### src/rtl/ultrasonic_scheduler_if.sv
// Sensor-side bundle for ultrasonic_scheduler: polling control, echo/trigger lines and result bus.
// ULTRASONIC_SKIP_MASK_EN adds the per-sensor skip mask.
interface ultrasonic_scheduler_if #(
  parameter int unsigned NUM_SENSORS = 2
);
  localparam int unsigned ID_W    = 2;
  localparam int unsigned WIDTH_W = 23;

  logic                   enable;
  logic [NUM_SENSORS-1:0] echo;
  logic [NUM_SENSORS-1:0] trigger;
  logic                   meas_valid;
  logic [ID_W-1:0]        meas_id;
  logic [WIDTH_W-1:0]     meas_width;
  logic                   meas_timeout;
  logic                   busy;
`ifdef ULTRASONIC_SKIP_MASK_EN
  logic [NUM_SENSORS-1:0] sensor_mask;
`endif

  modport master (
`ifdef ULTRASONIC_SKIP_MASK_EN
    input  sensor_mask,
`endif
    input  enable, echo,
    output trigger, meas_valid, meas_id, meas_width, meas_timeout, busy
  );

  modport slave (
`ifdef ULTRASONIC_SKIP_MASK_EN
    output sensor_mask,
`endif
    output enable, echo,
    input  trigger, meas_valid, meas_id, meas_width, meas_timeout, busy
  );
endinterface

### src/rtl/ultrasonic_scheduler.sv
// Round-robin echo-ranging engine shared across NUM_SENSORS ultrasonic sensors.
// Optional ULTRASONIC_SKIP_MASK_EN: skip sensors whose sensor_mask bit is set.
module ultrasonic_scheduler #(
  parameter int unsigned NUM_SENSORS    = 2,
  parameter int unsigned TRIG_CYCLES    = 1000,
  parameter int unsigned ECHO_TIMEOUT   = 4000000,
  parameter int unsigned HOLDOFF_CYCLES = 2000000
) (
  input  logic clk,
  input  logic reset,
  ultrasonic_scheduler_if.master bus
);
  localparam int unsigned CNT_W = 23;
  localparam int unsigned ID_W  = 2;
  localparam int unsigned EXT_W = 4;
  localparam logic [EXT_W-1:0] VALID_MASK = EXT_W'((5'd1 << NUM_SENSORS) - 5'd1);
  localparam logic [CNT_W-1:0] TRIG_LAST  = CNT_W'(TRIG_CYCLES - 1);
  localparam logic [CNT_W-1:0] TO_LAST    = CNT_W'(ECHO_TIMEOUT - 1);
  localparam logic [CNT_W-1:0] TO_WIDTH   = CNT_W'(ECHO_TIMEOUT);
  localparam logic [CNT_W-1:0] HOLD_LAST  = CNT_W'(HOLDOFF_CYCLES - 1);
  localparam logic [ID_W-1:0]  LAST_ID    = ID_W'(NUM_SENSORS - 1);

  typedef enum logic [2:0] {S_IDLE, S_TRIG, S_WAIT_RISE, S_MEASURE, S_HOLDOFF} state_e;

  state_e                 state_q, state_d;
  logic [ID_W-1:0]        slot_q, slot_d;
  logic [CNT_W-1:0]       cnt_q, cnt_d;
  logic                   armed_q, armed_d;
  logic [NUM_SENSORS-1:0] trigger_q, trigger_d;
  logic                   meas_valid_q, meas_valid_d;
  logic [ID_W-1:0]        meas_id_q, meas_id_d;
  logic [CNT_W-1:0]       meas_width_q, meas_width_d;
  logic                   meas_timeout_q, meas_timeout_d;
  logic                   busy_q, busy_d;

  logic [EXT_W-1:0] echo_ext, skip_ext;
  logic             echo_sel, any_free;
  logic             emit, emit_to;
  logic [CNT_W-1:0] emit_width;
  logic [ID_W-1:0]  slot_next;

  assign echo_ext = EXT_W'(bus.echo);
`ifdef ULTRASONIC_SKIP_MASK_EN
  assign skip_ext = EXT_W'(bus.sensor_mask);
`else
  assign skip_ext = '0;
`endif
  assign echo_sel  = echo_ext[slot_q];
  assign any_free  = |(~skip_ext & VALID_MASK);
  assign slot_next = (slot_q == LAST_ID) ? '0 : slot_q + ID_W'(1);

  // First unskipped index at or after start, in round-robin order.
  function automatic logic [ID_W-1:0] pick(input logic [ID_W-1:0] start,
                                           input logic [EXT_W-1:0] skip);
    logic [ID_W-1:0] idx;
    logic            found;
    pick  = start;
    idx   = start;
    found = 1'b0;
    for (int i = 0; i < int'(NUM_SENSORS); i++) begin
      if (!found && !skip[idx]) begin
        pick  = idx;
        found = 1'b1;
      end
      idx = (idx == LAST_ID) ? '0 : idx + ID_W'(1);
    end
  endfunction

  always_comb begin
    state_d        = state_q;
    slot_d         = slot_q;
    cnt_d          = cnt_q;
    armed_d        = armed_q;
    meas_valid_d   = 1'b0;
    meas_id_d      = meas_id_q;
    meas_width_d   = meas_width_q;
    meas_timeout_d = meas_timeout_q;
    emit           = 1'b0;
    emit_to        = 1'b0;
    emit_width     = '0;

    case (state_q)
      S_IDLE: begin
        cnt_d = '0;
        if (bus.enable && any_free) begin
          state_d = S_TRIG;
          slot_d  = pick(slot_q, skip_ext);
        end
      end
      S_TRIG: begin
        if (cnt_q == TRIG_LAST) begin
          state_d = S_WAIT_RISE;
          cnt_d   = '0;
          armed_d = 1'b0;
        end else begin
          cnt_d = cnt_q + CNT_W'(1);
        end
      end
      // A rise needs a low sample seen inside this state, so a line stuck high never counts.
      S_WAIT_RISE: begin
        if (armed_q && echo_sel) begin
          state_d = S_MEASURE;
          cnt_d   = CNT_W'(1);
        end else if (cnt_q == TO_LAST) begin
          emit       = 1'b1;
          emit_width = TO_WIDTH;
          emit_to    = 1'b1;
        end else begin
          cnt_d   = cnt_q + CNT_W'(1);
          armed_d = !echo_sel;
        end
      end
      S_MEASURE: begin
        if (!echo_sel) begin
          emit       = 1'b1;
          emit_width = cnt_q;
        end else if (cnt_q == TO_LAST) begin
          emit       = 1'b1;
          emit_width = TO_WIDTH;
          emit_to    = 1'b1;
        end else begin
          cnt_d = cnt_q + CNT_W'(1);
        end
      end
      S_HOLDOFF: begin
        if (cnt_q == HOLD_LAST) begin
          cnt_d = '0;
          if (bus.enable && any_free) begin
            state_d = S_TRIG;
            slot_d  = pick(slot_q, skip_ext);
          end else begin
            state_d = S_IDLE;
          end
        end else begin
          cnt_d = cnt_q + CNT_W'(1);
        end
      end
      default: state_d = S_IDLE;
    endcase

    // Publish the result and advance to the next slot on entry to holdoff.
    if (emit) begin
      meas_valid_d   = 1'b1;
      meas_id_d      = slot_q;
      meas_width_d   = emit_width;
      meas_timeout_d = emit_to;
      state_d        = S_HOLDOFF;
      cnt_d          = '0;
      slot_d         = pick(slot_next, skip_ext);
    end

    trigger_d = (state_d == S_TRIG) ? NUM_SENSORS'(EXT_W'(1) << slot_d) : '0;
    busy_d    = (state_d != S_IDLE);
  end

  always_ff @(posedge clk or posedge reset) begin
    if (reset) begin
      state_q        <= S_IDLE;
      slot_q         <= '0;
      cnt_q          <= '0;
      armed_q        <= 1'b0;
      trigger_q      <= '0;
      meas_valid_q   <= 1'b0;
      meas_id_q      <= '0;
      meas_width_q   <= '0;
      meas_timeout_q <= 1'b0;
      busy_q         <= 1'b0;
    end else begin
      state_q        <= state_d;
      slot_q         <= slot_d;
      cnt_q          <= cnt_d;
      armed_q        <= armed_d;
      trigger_q      <= trigger_d;
      meas_valid_q   <= meas_valid_d;
      meas_id_q      <= meas_id_d;
      meas_width_q   <= meas_width_d;
      meas_timeout_q <= meas_timeout_d;
      busy_q         <= busy_d;
    end
  end

  assign bus.trigger      = trigger_q;
  assign bus.meas_valid   = meas_valid_q;
  assign bus.meas_id      = meas_id_q;
  assign bus.meas_width   = meas_width_q;
  assign bus.meas_timeout = meas_timeout_q;
  assign bus.busy         = busy_q;
endmodule

### src/flat_wrapper.sv
// flat-port wrapper written by rule: the top's interface ports become plain ports
module ultrasonic_scheduler_flat 
#(
  parameter int unsigned NUM_SENSORS    = 2,
  parameter int unsigned TRIG_CYCLES    = 1000,
  parameter int unsigned ECHO_TIMEOUT   = 4000000,
  parameter int unsigned HOLDOFF_CYCLES = 2000000
)
  (clk, reset, bus_enable, bus_echo, bus_trigger, bus_meas_valid, bus_meas_id, bus_meas_width, bus_meas_timeout, bus_busy);
  ultrasonic_scheduler_if #(.NUM_SENSORS(NUM_SENSORS)) bus_i ();
  input  logic clk;
  input  logic reset;
  input wire logic [$bits(bus_i.enable)-1:0] bus_enable;
  input wire logic [$bits(bus_i.echo)-1:0] bus_echo;
  output wire logic [$bits(bus_i.trigger)-1:0] bus_trigger;
  output wire logic [$bits(bus_i.meas_valid)-1:0] bus_meas_valid;
  output wire logic [$bits(bus_i.meas_id)-1:0] bus_meas_id;
  output wire logic [$bits(bus_i.meas_width)-1:0] bus_meas_width;
  output wire logic [$bits(bus_i.meas_timeout)-1:0] bus_meas_timeout;
  output wire logic [$bits(bus_i.busy)-1:0] bus_busy;
  assign bus_i.enable = bus_enable;
  assign bus_i.echo = bus_echo;
  assign bus_trigger = bus_i.trigger;
  assign bus_meas_valid = bus_i.meas_valid;
  assign bus_meas_id = bus_i.meas_id;
  assign bus_meas_width = bus_i.meas_width;
  assign bus_meas_timeout = bus_i.meas_timeout;
  assign bus_busy = bus_i.busy;
  ultrasonic_scheduler #(.NUM_SENSORS(NUM_SENSORS), .TRIG_CYCLES(TRIG_CYCLES), .ECHO_TIMEOUT(ECHO_TIMEOUT), .HOLDOFF_CYCLES(HOLDOFF_CYCLES)) u_core (.clk(clk), .reset(reset), .bus(bus_i));
endmodule
### config.mk
export PLATFORM = ihp-sg13g2
export DESIGN_NAME = ultrasonic_scheduler_flat
export DESIGN_NICKNAME = d
export VERILOG_FILES = /design/src/rtl/ultrasonic_scheduler_if.sv /design/src/rtl/ultrasonic_scheduler.sv /design/src/flat_wrapper.sv
export SDC_FILE = /design/constraint.sdc
export NUM_CORES = 1
export LEC_CHECK = 0
export BUFFER_PORTS_ARGS = -buffer_cell sg13g2_buf_4
export CORE_MARGIN = 30
export CORE_UTILIZATION = 50
export DETAILED_ROUTE_END_ITERATION = 8
export PLACE_DENSITY_LB_ADDON = 0.15
export SYNTH_ARGS = -nofsm -noshare
export SYNTH_HDL_FRONTEND = slang
export SYNTH_SLANG_ARGS = --single-unit
export TNS_END_PERCENT = 30
### constraint.sdc
create_clock -name clk -period 2.35 [get_ports clk]
set_input_delay 0.1175 -clock clk [delete_from_list [all_inputs] [get_ports clk]]
set_output_delay 0.1175 -clock clk [all_outputs]
set_load 0.05 [all_outputs]
==> impl_metrics.toml, run 1 <==
[status]
status = "finished, violations left"
violations = "max-fanout violations"

[synthesis]
syn_nets = 295
yosys.cell_count.top_type = "dfrbpq_1"
synth.yosys.warnings = 1
ys_top_cells_by_area = "dfrbpq_1 (55%), xor2_1 (3.6%), a22oi_1 (3.5%)"
ys_ff_latch = 59
syn_inst = 290
netlist_area_um2 = 5210
yosys-mux-area-fraction_pct = 2.44
syn_area_per_cell_um2 = 18.0
yosys.area.top_type = "dfrbpq_1"
yosysUniqueCellTypes = 31
synth_common_cells = "dfrbpq_1 (59), inv_1 (28), nor2_1 (23), o21ai_1 (18)"
synth_comb_area_leader = "simple AND/OR/NAND/NOR gates"
yosys.area_share.simple_pct = 20.0
synth_compound_area_share_pct = 10.3
synthFlopType = "dfrbpq_1"
ys_seq_area_share_pct = 55.5
synth_xor_area_share_pct = 4.74
yosys.area.top_type_share_pct = 55.5

[timing]
tightest_slew_ns = 0.347
fin_crit_sh_pct = 73.7
worst_hold_slack_ns = 0.104
drv_slew = 0
fin_skew_ns = 0.00315
hold_viol = 0
drv_fanout = 1
setup-tns-final_ns = 0
max_freq_ghz = 0.577
min_period_ns = 1.73
max_slew_margin_pct = 86.2
setup_viol = 0
rsz0062_at_grt = "false"

[global_routing]
antenna_found_initial = 0
grt_pass1_wl_mm = 14.6
overflow = 0
globalRouteTotalUtil_pct = 4.97
grt_max_degree = 17
grt_pass1_vias = 2286

[drt]
via_per_inst = 6.24
wl_per_cell_um = 26.1
vias = 2220
drc = 0
firstDrtPassIters = 4
final_antenna_net_count = 0
finalWirelength_mm = 9.28
dr.first_iter.drc_count = 120

[die]
core_area_um2 = 10000
row_count = 26
die_x_um = 162
taps = 0
die_h_um = 162
dieArea_um2 = 26300
initial_core_util_pct = 52.1
pin_count = 35

[final_layout]
drive_gt1_share_pct = 15.4
fin_util_pct = 60.8
fillers = 545
multi_input_comb_area_um2 = 1950
n_antenna_cell = 0
fin_nets = 358
seq_area_um2 = 2890
instances_no_fill = 356
final_area_um2 = 6080
syn2layout_area_growth_pct = 16.8

[cts]
cts.clk_slew.worst_paths_ns = 0.03
htree_num_levels = 4
cts_setup_buffers = 0
ctsRootBufferMaster = "buf_4"
cts.sinks = 59
cts_resized = 0
clk_latency_ns = 0.33
cts_made_buffers = 17
clock_path_buffers = 2
ctsHoldBuffers = 0
cts_tree = "done"

[placement]
dp_cells = 334
gp_congestion = 0.503
port_buffers = 34
dpl.hpwl_mm = 7.10
dpl_cell_area_um2 = 5660

[pwr]
peakVddDrop_mv = 3.16
power.density_nw_per_um2 = 353
p_leak_nw = 278

[worst_setup_path]
ff2ff_setup_slack_ns = 0.62
max_stage_delay_ns = 0.29
cp.arrival_ns = 1.94
path_common_cell = "buf_1"
slowest_stage = "nor3_2"
critPathMaxFanout = 8
path_class = "register to register"
cp-end-kind = "register"
rr_endpoint = "u_core.bus.meas_id[0]"
critPathRequiredTime_ns = 2.56
r2r_cells = 7
reg2reg_from = "u_core.cnt_q[2]"
cp-start-kind = "register"
crit_chain = "and4_1 > nand4_1 > nor3_2 > a21oi_2 > buf_1 > buf_1 > mux2_1"

[min_path]
hold_class = "primary input to asynchronous set/reset pin"

[job]
cap_violations = 0
cell usage in the layout (no fill, tap or decap), drive strengths merged, types with 6 or more instances in the layout:
cell type and n:
o21ai 18, nand3 14, dfrbpq 59, inv 33, xor2 13, a22oi 17, nand4 13, nor2b 6
buf 75, nand2 17, nor2 23, and3 6, mux2 7, a21oi 14, nor3 8, and2 11
per-stage QoR:
step                      total power, W  worst slack (ns)
after floorplan                  0.00135             0.958
after global placement           0.00136             0.718
after detailed placement         0.00136             0.647
after CTS                        0.00217             0.621
after global routing             0.00220             0.483
final                            0.00215             0.617
layout make-up:
type / count / share of cell area [%]
sequential: 59 / 47.5
multi-input combinational: 189 / 32.1
timing repair buffer: 58 / 11.0
clock buffer: 17 / 6.44
inverter: 28 / 2.51
clock inverter: 5 / 0.447
worst max-delay path, delay by kind of cell, from the launching register on:
kind / cells / cell delay [ns]
AO/OA/AOI/OAI: 1 / 0.12
buffers and inverters: 2 / 0.35
flip-flops: 1 / 0.22
multiplexers: 1 / 0.16
AND/OR/NAND/NOR: 3 / 0.77
routing by layer:
| metal | wire [µm] | track usage [%] | vias up |
|---|---|---|---|
| Metal1 | - | - | 1176 |
| Metal2 | 4980 | 12.1 | 1017 |
| Metal3 | 4200 | 8.14 | 27 |
| Metal4 | 99 | 0 | 0 |
| Metal5 | 0 | 0 | - |
logic make-up (layout without fill, tap and decap cells):
logic type / Yosys count / in the layout
mux: 7 / 7
compound gates: 53 / 53
simple gates: 112 / 112
xor+xnor: 17 / 17
buf+inv: 42 / 108
flops: 59 / 59
where the power goes:
part            total, W  internal (W)  switching [W]
registers        0.00133       0.00133              0
clock network   0.000802      0.000518       0.000284
logic          0.0000205    0.00000603      0.0000145
total            0.00215       0.00185       0.000298
how the worst max path moves through the flow:
stage          cells past startpoint       startpoint                       end
2_1_floorplan                      9  u_core.cnt_q[0]     u_core.bus.meas_id[0]
3_3_place_gp                       8  u_core.cnt_q[2]  u_core.bus.meas_width[2]
3_5_place_dp                       7  u_core.cnt_q[2]          u_core.cnt_q[13]
4_1_cts                            7  u_core.cnt_q[2]     u_core.bus.meas_id[0]
5_1_grt                            8  u_core.cnt_q[2]  u_core.bus.meas_width[2]
6_report                           7  u_core.cnt_q[2]     u_core.bus.meas_id[0]
sequential cells by signal, summed over array words and instances, names as in the netlist:
| register | cells |
|---|---|
| u_core.cnt_q | 23 |
| u_core.bus.meas_timeout | 1 |
| u_core.slot_q | 2 |
| u_core.armed_q | 1 |
| u_core.bus.busy | 1 |
| u_core.state_q | 3 |
| u_core.bus.trigger | 2 |
| u_core.bus.meas_valid | 1 |
| u_core.bus.meas_id | 2 |
| u_core.bus.meas_width | 23 |
Power figures use the tool's default switching activity.
==> run 2, diff against run 1 <==
clock period = 1.45 ns   (was 2.35 ns; I/O delays follow)
==> impl_metrics.toml, run 2 (synthesis gave the netlist of run 1 again) <==
[timing]
max_slew_margin_pct = 90.3
min_period_ns = 1.43
setup_viol = 0
fin_crit_sh_pct = 98.5
fin_skew_ns = 0.00419
max_freq_ghz = 0.700
hold_viol = 0
drv_fanout = 1
tightest_slew_ns = 0.244
drv_slew = 0
rsz0062_at_grt = "true"

[pwr]
p_switching_w = 0.000487
peakVddDrop_mv = 4.66
power.density_nw_per_um2 = 530
p_seq_share_pct = 61.7
internal-power_w = 0.00300
clock_power_share_pct = 37.3
p_leak_nw = 259
p_sw_share_pct = 14.0
combPwrFrac_pct = 1.0

[drt]
via_per_inst = 6.01
dr.first_iter.drc_count = 140
drc = 0
vias = 2380
firstDrtPassIters = 4
finalWirelength_mm = 10.1
final_antenna_net_count = 0
wl_per_cell_um = 25.4

[die]
dieArea_um2 = 26300
die_h_um = 162
die_x_um = 162
pin_count = 35
taps = 0
row_count = 26
core_area_um2 = 10000
initial_core_util_pct = 52.1

[cts]
clk_latency_ns = 0.33
htree_num_levels = 4
cts_made_buffers = 17
cts_tree = "done"
cts.clk_slew.worst_paths_ns = 0.03
ctsRootBufferMaster = "buf_4"
ctsHoldBuffers = 0
cts.sinks = 59
clock_path_buffers = 2

[worst_setup_path]
rr_endpoint = "u_core.bus.meas_width[19]"
critPathRequiredTime_ns = 1.66
critPathLaunch = "u_core.cnt_q[1]"
r2r_cells = 7
cp-start-kind = "register"
cp.arrival_ns = 1.63
crit_end = "u_core.bus.meas_width[19]"
critPathMaxFanout = 7
path_class = "register to register"
ff2ff_setup_slack_ns = 0.02
reg2reg_from = "u_core.cnt_q[1]"
cp-end-kind = "register"

[status]
status = "finished, violations left"
violations = "max-fanout violations"

[placement]
port_buffers = 34
gp_congestion = 0.498
dpl.hpwl_mm = 7.70
dpl_cell_area_um2 = 5950

[final_layout]
fin_nets = 398
final_common_cell = "dfrbpq_1"
layout_common_cells = "dfrbpq_1 (59), buf_1 (51), buf_4 (35)"
final_area_um2 = 6590
n_antenna_cell = 0
fin_util_pct = 65.9
drive_gt1_share_pct = 18.2
syn2layout_area_growth_pct = 26.5

[global_routing]
grt_pass1_wl_mm = 15.7
overflow = 0
grt_max_degree = 17
grt_pass1_vias = 2366
antenna_found_initial = 0
globalRouteTotalUtil_pct = 5.36

[min_path]
hold_class = "primary input to asynchronous set/reset pin"

[job]
cap_violations = 0
[run 2: repair_timing]
item,in CTS,in global routing
setup endpoints to repair,0,42
setup buffers,0,8
resized for setup,0,21
[run 2: worst min-delay path by stage]
stage | to | cells past startpoint
6_report | u_core.cnt_q[16] | 2
2_1_floorplan | u_core.bus.trigger[0] | 1
4_1_cts | u_core.cnt_q[16] | 2
3_3_place_gp | u_core.bus.meas_width[8] | 2
5_1_grt | u_core.cnt_q[16] | 2
3_5_place_dp | u_core.bus.meas_timeout | 2
[run 2: final cells by class]
class                           instances  area (µm²)
Fill cell                             494        3410
Sequential cell                        59        2890
Multi-Input combinational cell        189        1980
Timing Repair Buffer                   98        1150
Clock buffer                           17         392
Inverter                               28         154
Clock inverter                          5        27.2
[run 2: critical path, stage by stage (launching register included)]
cell	delay (ns)
dfrbpq_1	0.18
and4_1	0.19
nand4_1	0.18
nor3_2	0.24
a21oi_2	0.17
buf_8	0.13
buf_1	0.08
mux2_1	0.14
[run 2: power groups by stage]
stage	combinational, W	sequential (W)	clock, W
6_report	0.0000339	0.00215	0.00130
5_1_grt	0.0000376	0.00215	0.00139
2_1_floorplan	0.0000169	0.00218	0
4_1_cts	0.0000348	0.00215	0.00134
3_3_place_gp	0.0000345	0.00217	0
3_5_place_dp	0.0000349	0.00217	0
[run 2: layer usage]
metal	up-vias	routed length [µm]	global-route usage [%]
Metal5	-	0	0
Metal4	0	413	0
Metal3	78	4390	8.53
Metal2	1047	5250	13.4
Metal1	1255	-	-
[run 2: stage by stage]
| step | std cells | hold slack, ns | setup WS (ns) | power (W) | TNS, ns |
|---|---|---|---|---|---|
| final | 396 | 0.0289 | 0.0223 | 0.00349 | 0 |
| after global routing | 396 | 0.0182 | -0.0692 | 0.00358 | -1.26 |
| after CTS | 389 | 0.0250 | 0.0507 | 0.00352 | 0 |
| after detailed placement | 367 | 0.278 | 0.0709 | 0.00221 | 0 |
| after global placement | 367 | 0.276 | 0.0858 | 0.00221 | 0 |
| after floorplan | 290 | 0.292 | 0.0578 | 0.00219 | 0 |
==> run 3, diff against run 2 <==
MAX_ROUTING_LAYER = Metal4   (was default)
==> impl_metrics.toml, run 3 (synthesis gave the netlist of run 1 again) <==
[status]
status = "finished, violations left"
violations = "max-fanout violations"

[global_routing]
busiest_layer = "Metal2"
antenna_found_initial = 0
grt_max_degree = 17
grtUsagemetal4_pct = 0.155
grt_pass1_wl_mm = 15.7
overflow = 0
metal2_usage_pct = 13.4
grt_use_metal3_pct = 8.42
grt_pass1_vias = 2358
globalRouteTotalUtil_pct = 7.44

[cts]
clock_path_buffers = 2
htree_num_levels = 4
cts.clk_slew.worst_paths_ns = 0.03
cts.sinks = 59
clk_latency_ns = 0.33
cts_tree = "done"
cts_made_buffers = 17
ctsRootBufferMaster = "buf_4"

[min_path]
hold_class = "primary input to asynchronous set/reset pin"

[timing]
drv_fanout = 1
hold_viol = 0
min_period_ns = 1.42
max_freq_ghz = 0.706
worst_hold_slack_ns = 0.0271
tightest_slew_ns = 0.254
rsz0062_at_grt = "true"
setup_viol = 0
fin_skew_ns = 0.00491
drv_slew = 0
fin_crit_sh_pct = 97.6
max_slew_margin_pct = 89.9
setup-tns-final_ns = 0

[pwr]
finalPower_w = 0.00349
power.density_nw_per_um2 = 533
p_leak_nw = 261
peakVddDrop_mv = 9.86

[worst_setup_path]
cp_num_buf_inv = 2
cp-start-kind = "register"
max_stage_delay_ns = 0.24
cp-end-kind = "register"
path_class = "register to register"
cp.arrival_ns = 1.62
critPathRequiredTime_ns = 1.66
critPathMaxFanout = 7
slowest_stage = "nor3_2"
critPathTopFamily = "simple AND/OR/NAND/NOR gates"
crit_chain = "and3_1 > nand4_1 > nor3_2 > a21oi_2 > buf_8 > buf_1 > mux2_1"

[drt]
vias = 2398
drt-metal2-wl_mm = 5.34
dr.first_iter.drc_count = 144
dr_wl_metal3_mm = 4.41
drc = 0
via_per_inst = 6.04
wl_per_cell_um = 25.4
firstDrtPassIters = 4
final_antenna_net_count = 0
finalWirelength_mm = 10.1
metal4_length_um = 343

[placement]
dpl.hpwl_mm = 7.70
gp_congestion = 0.599
port_buffers = 34
dpl_cell_area_um2 = 5950

[final_layout]
layout_common_cells = "dfrbpq_1 (57), buf_1 (52), buf_4 (35)"
syn2layout_area_growth_pct = 25.8
fin_nets = 399
final_common_cell = "dfrbpq_1"
fin_util_pct = 65.5
final_area_um2 = 6560
drive_gt1_share_pct = 18.4
n_antenna_cell = 0

[die]
die_x_um = 162
pin_count = 35
die_h_um = 162
row_count = 26
taps = 0
dieArea_um2 = 26300
core_area_um2 = 10000
initial_core_util_pct = 52.1

[job]
cap_violations = 0
[run 3: where the power goes]
part,total [W],switching (W),internal [W]
registers,0.00215,0,0.00215
clock network,0.00131,0.000466,0.000839
logic,0.0000341,0.0000236,0.0000105
[run 3: worst register-to-register path, stage delays in order, from the launching register on]
cell	delay (ns)
dfrbpq_1	0.20
and3_1	0.18
nand4_1	0.17
nor3_2	0.24
a21oi_2	0.17
buf_8	0.13
buf_1	0.08
mux2_1	0.13
[run 3: through the flow]
stage,worst slack [ns],cells
global placement,0.0858,367
global route,-0.0578,397
finish,0.0342,397
floorplan,0.0578,290
CTS,0.0507,389
detailed placement,0.0709,367
[run 3: final timing paths]
kind | startpoint | end | slack (ns) | depth (start not counted)
worst min-delay path | reset | u_core.cnt_q[16] | 0.03 | 2
max in group asynchronous | reset | u_core.slot_q[0] | 0.98 | 4
worst max-delay path | u_core.cnt_q[6] | u_core.bus.meas_width[19] | 0.03 | 7
worst max register to register | u_core.cnt_q[6] | u_core.bus.meas_width[19] | 0.03 | 7
min in group clk | bus_enable | u_core.bus.busy | 0.13 | 4
worst min register to register | u_core.bus.meas_width[8] | u_core.bus.meas_width[8] | 0.29 | 2
[run 3: timing repair]
item,in CTS,in global routing
endpoints found under the hold margin,0,0
setup endpoints to repair,0,41
setup buffers,0,9
gates resized for setup,0,20
hold buffers,0,0
[run 3: final cells by class]
class	instances	area (µm²)
Fill cell	495	3450
Sequential cell	59	2890
Multi-Input combinational cell	189	1980
Timing Repair Buffer	99	1110
Clock buffer	17	392
Inverter	28	152
Clock inverter	5	27.2
[run 3: metal layers]
layer / share of wire (%) / vias to the layer above
Metal1: - / 1259
Metal5: 0 / -
Metal4: 3.4 / 0
Metal2: 53 / 1087
Metal3: 44 / 52
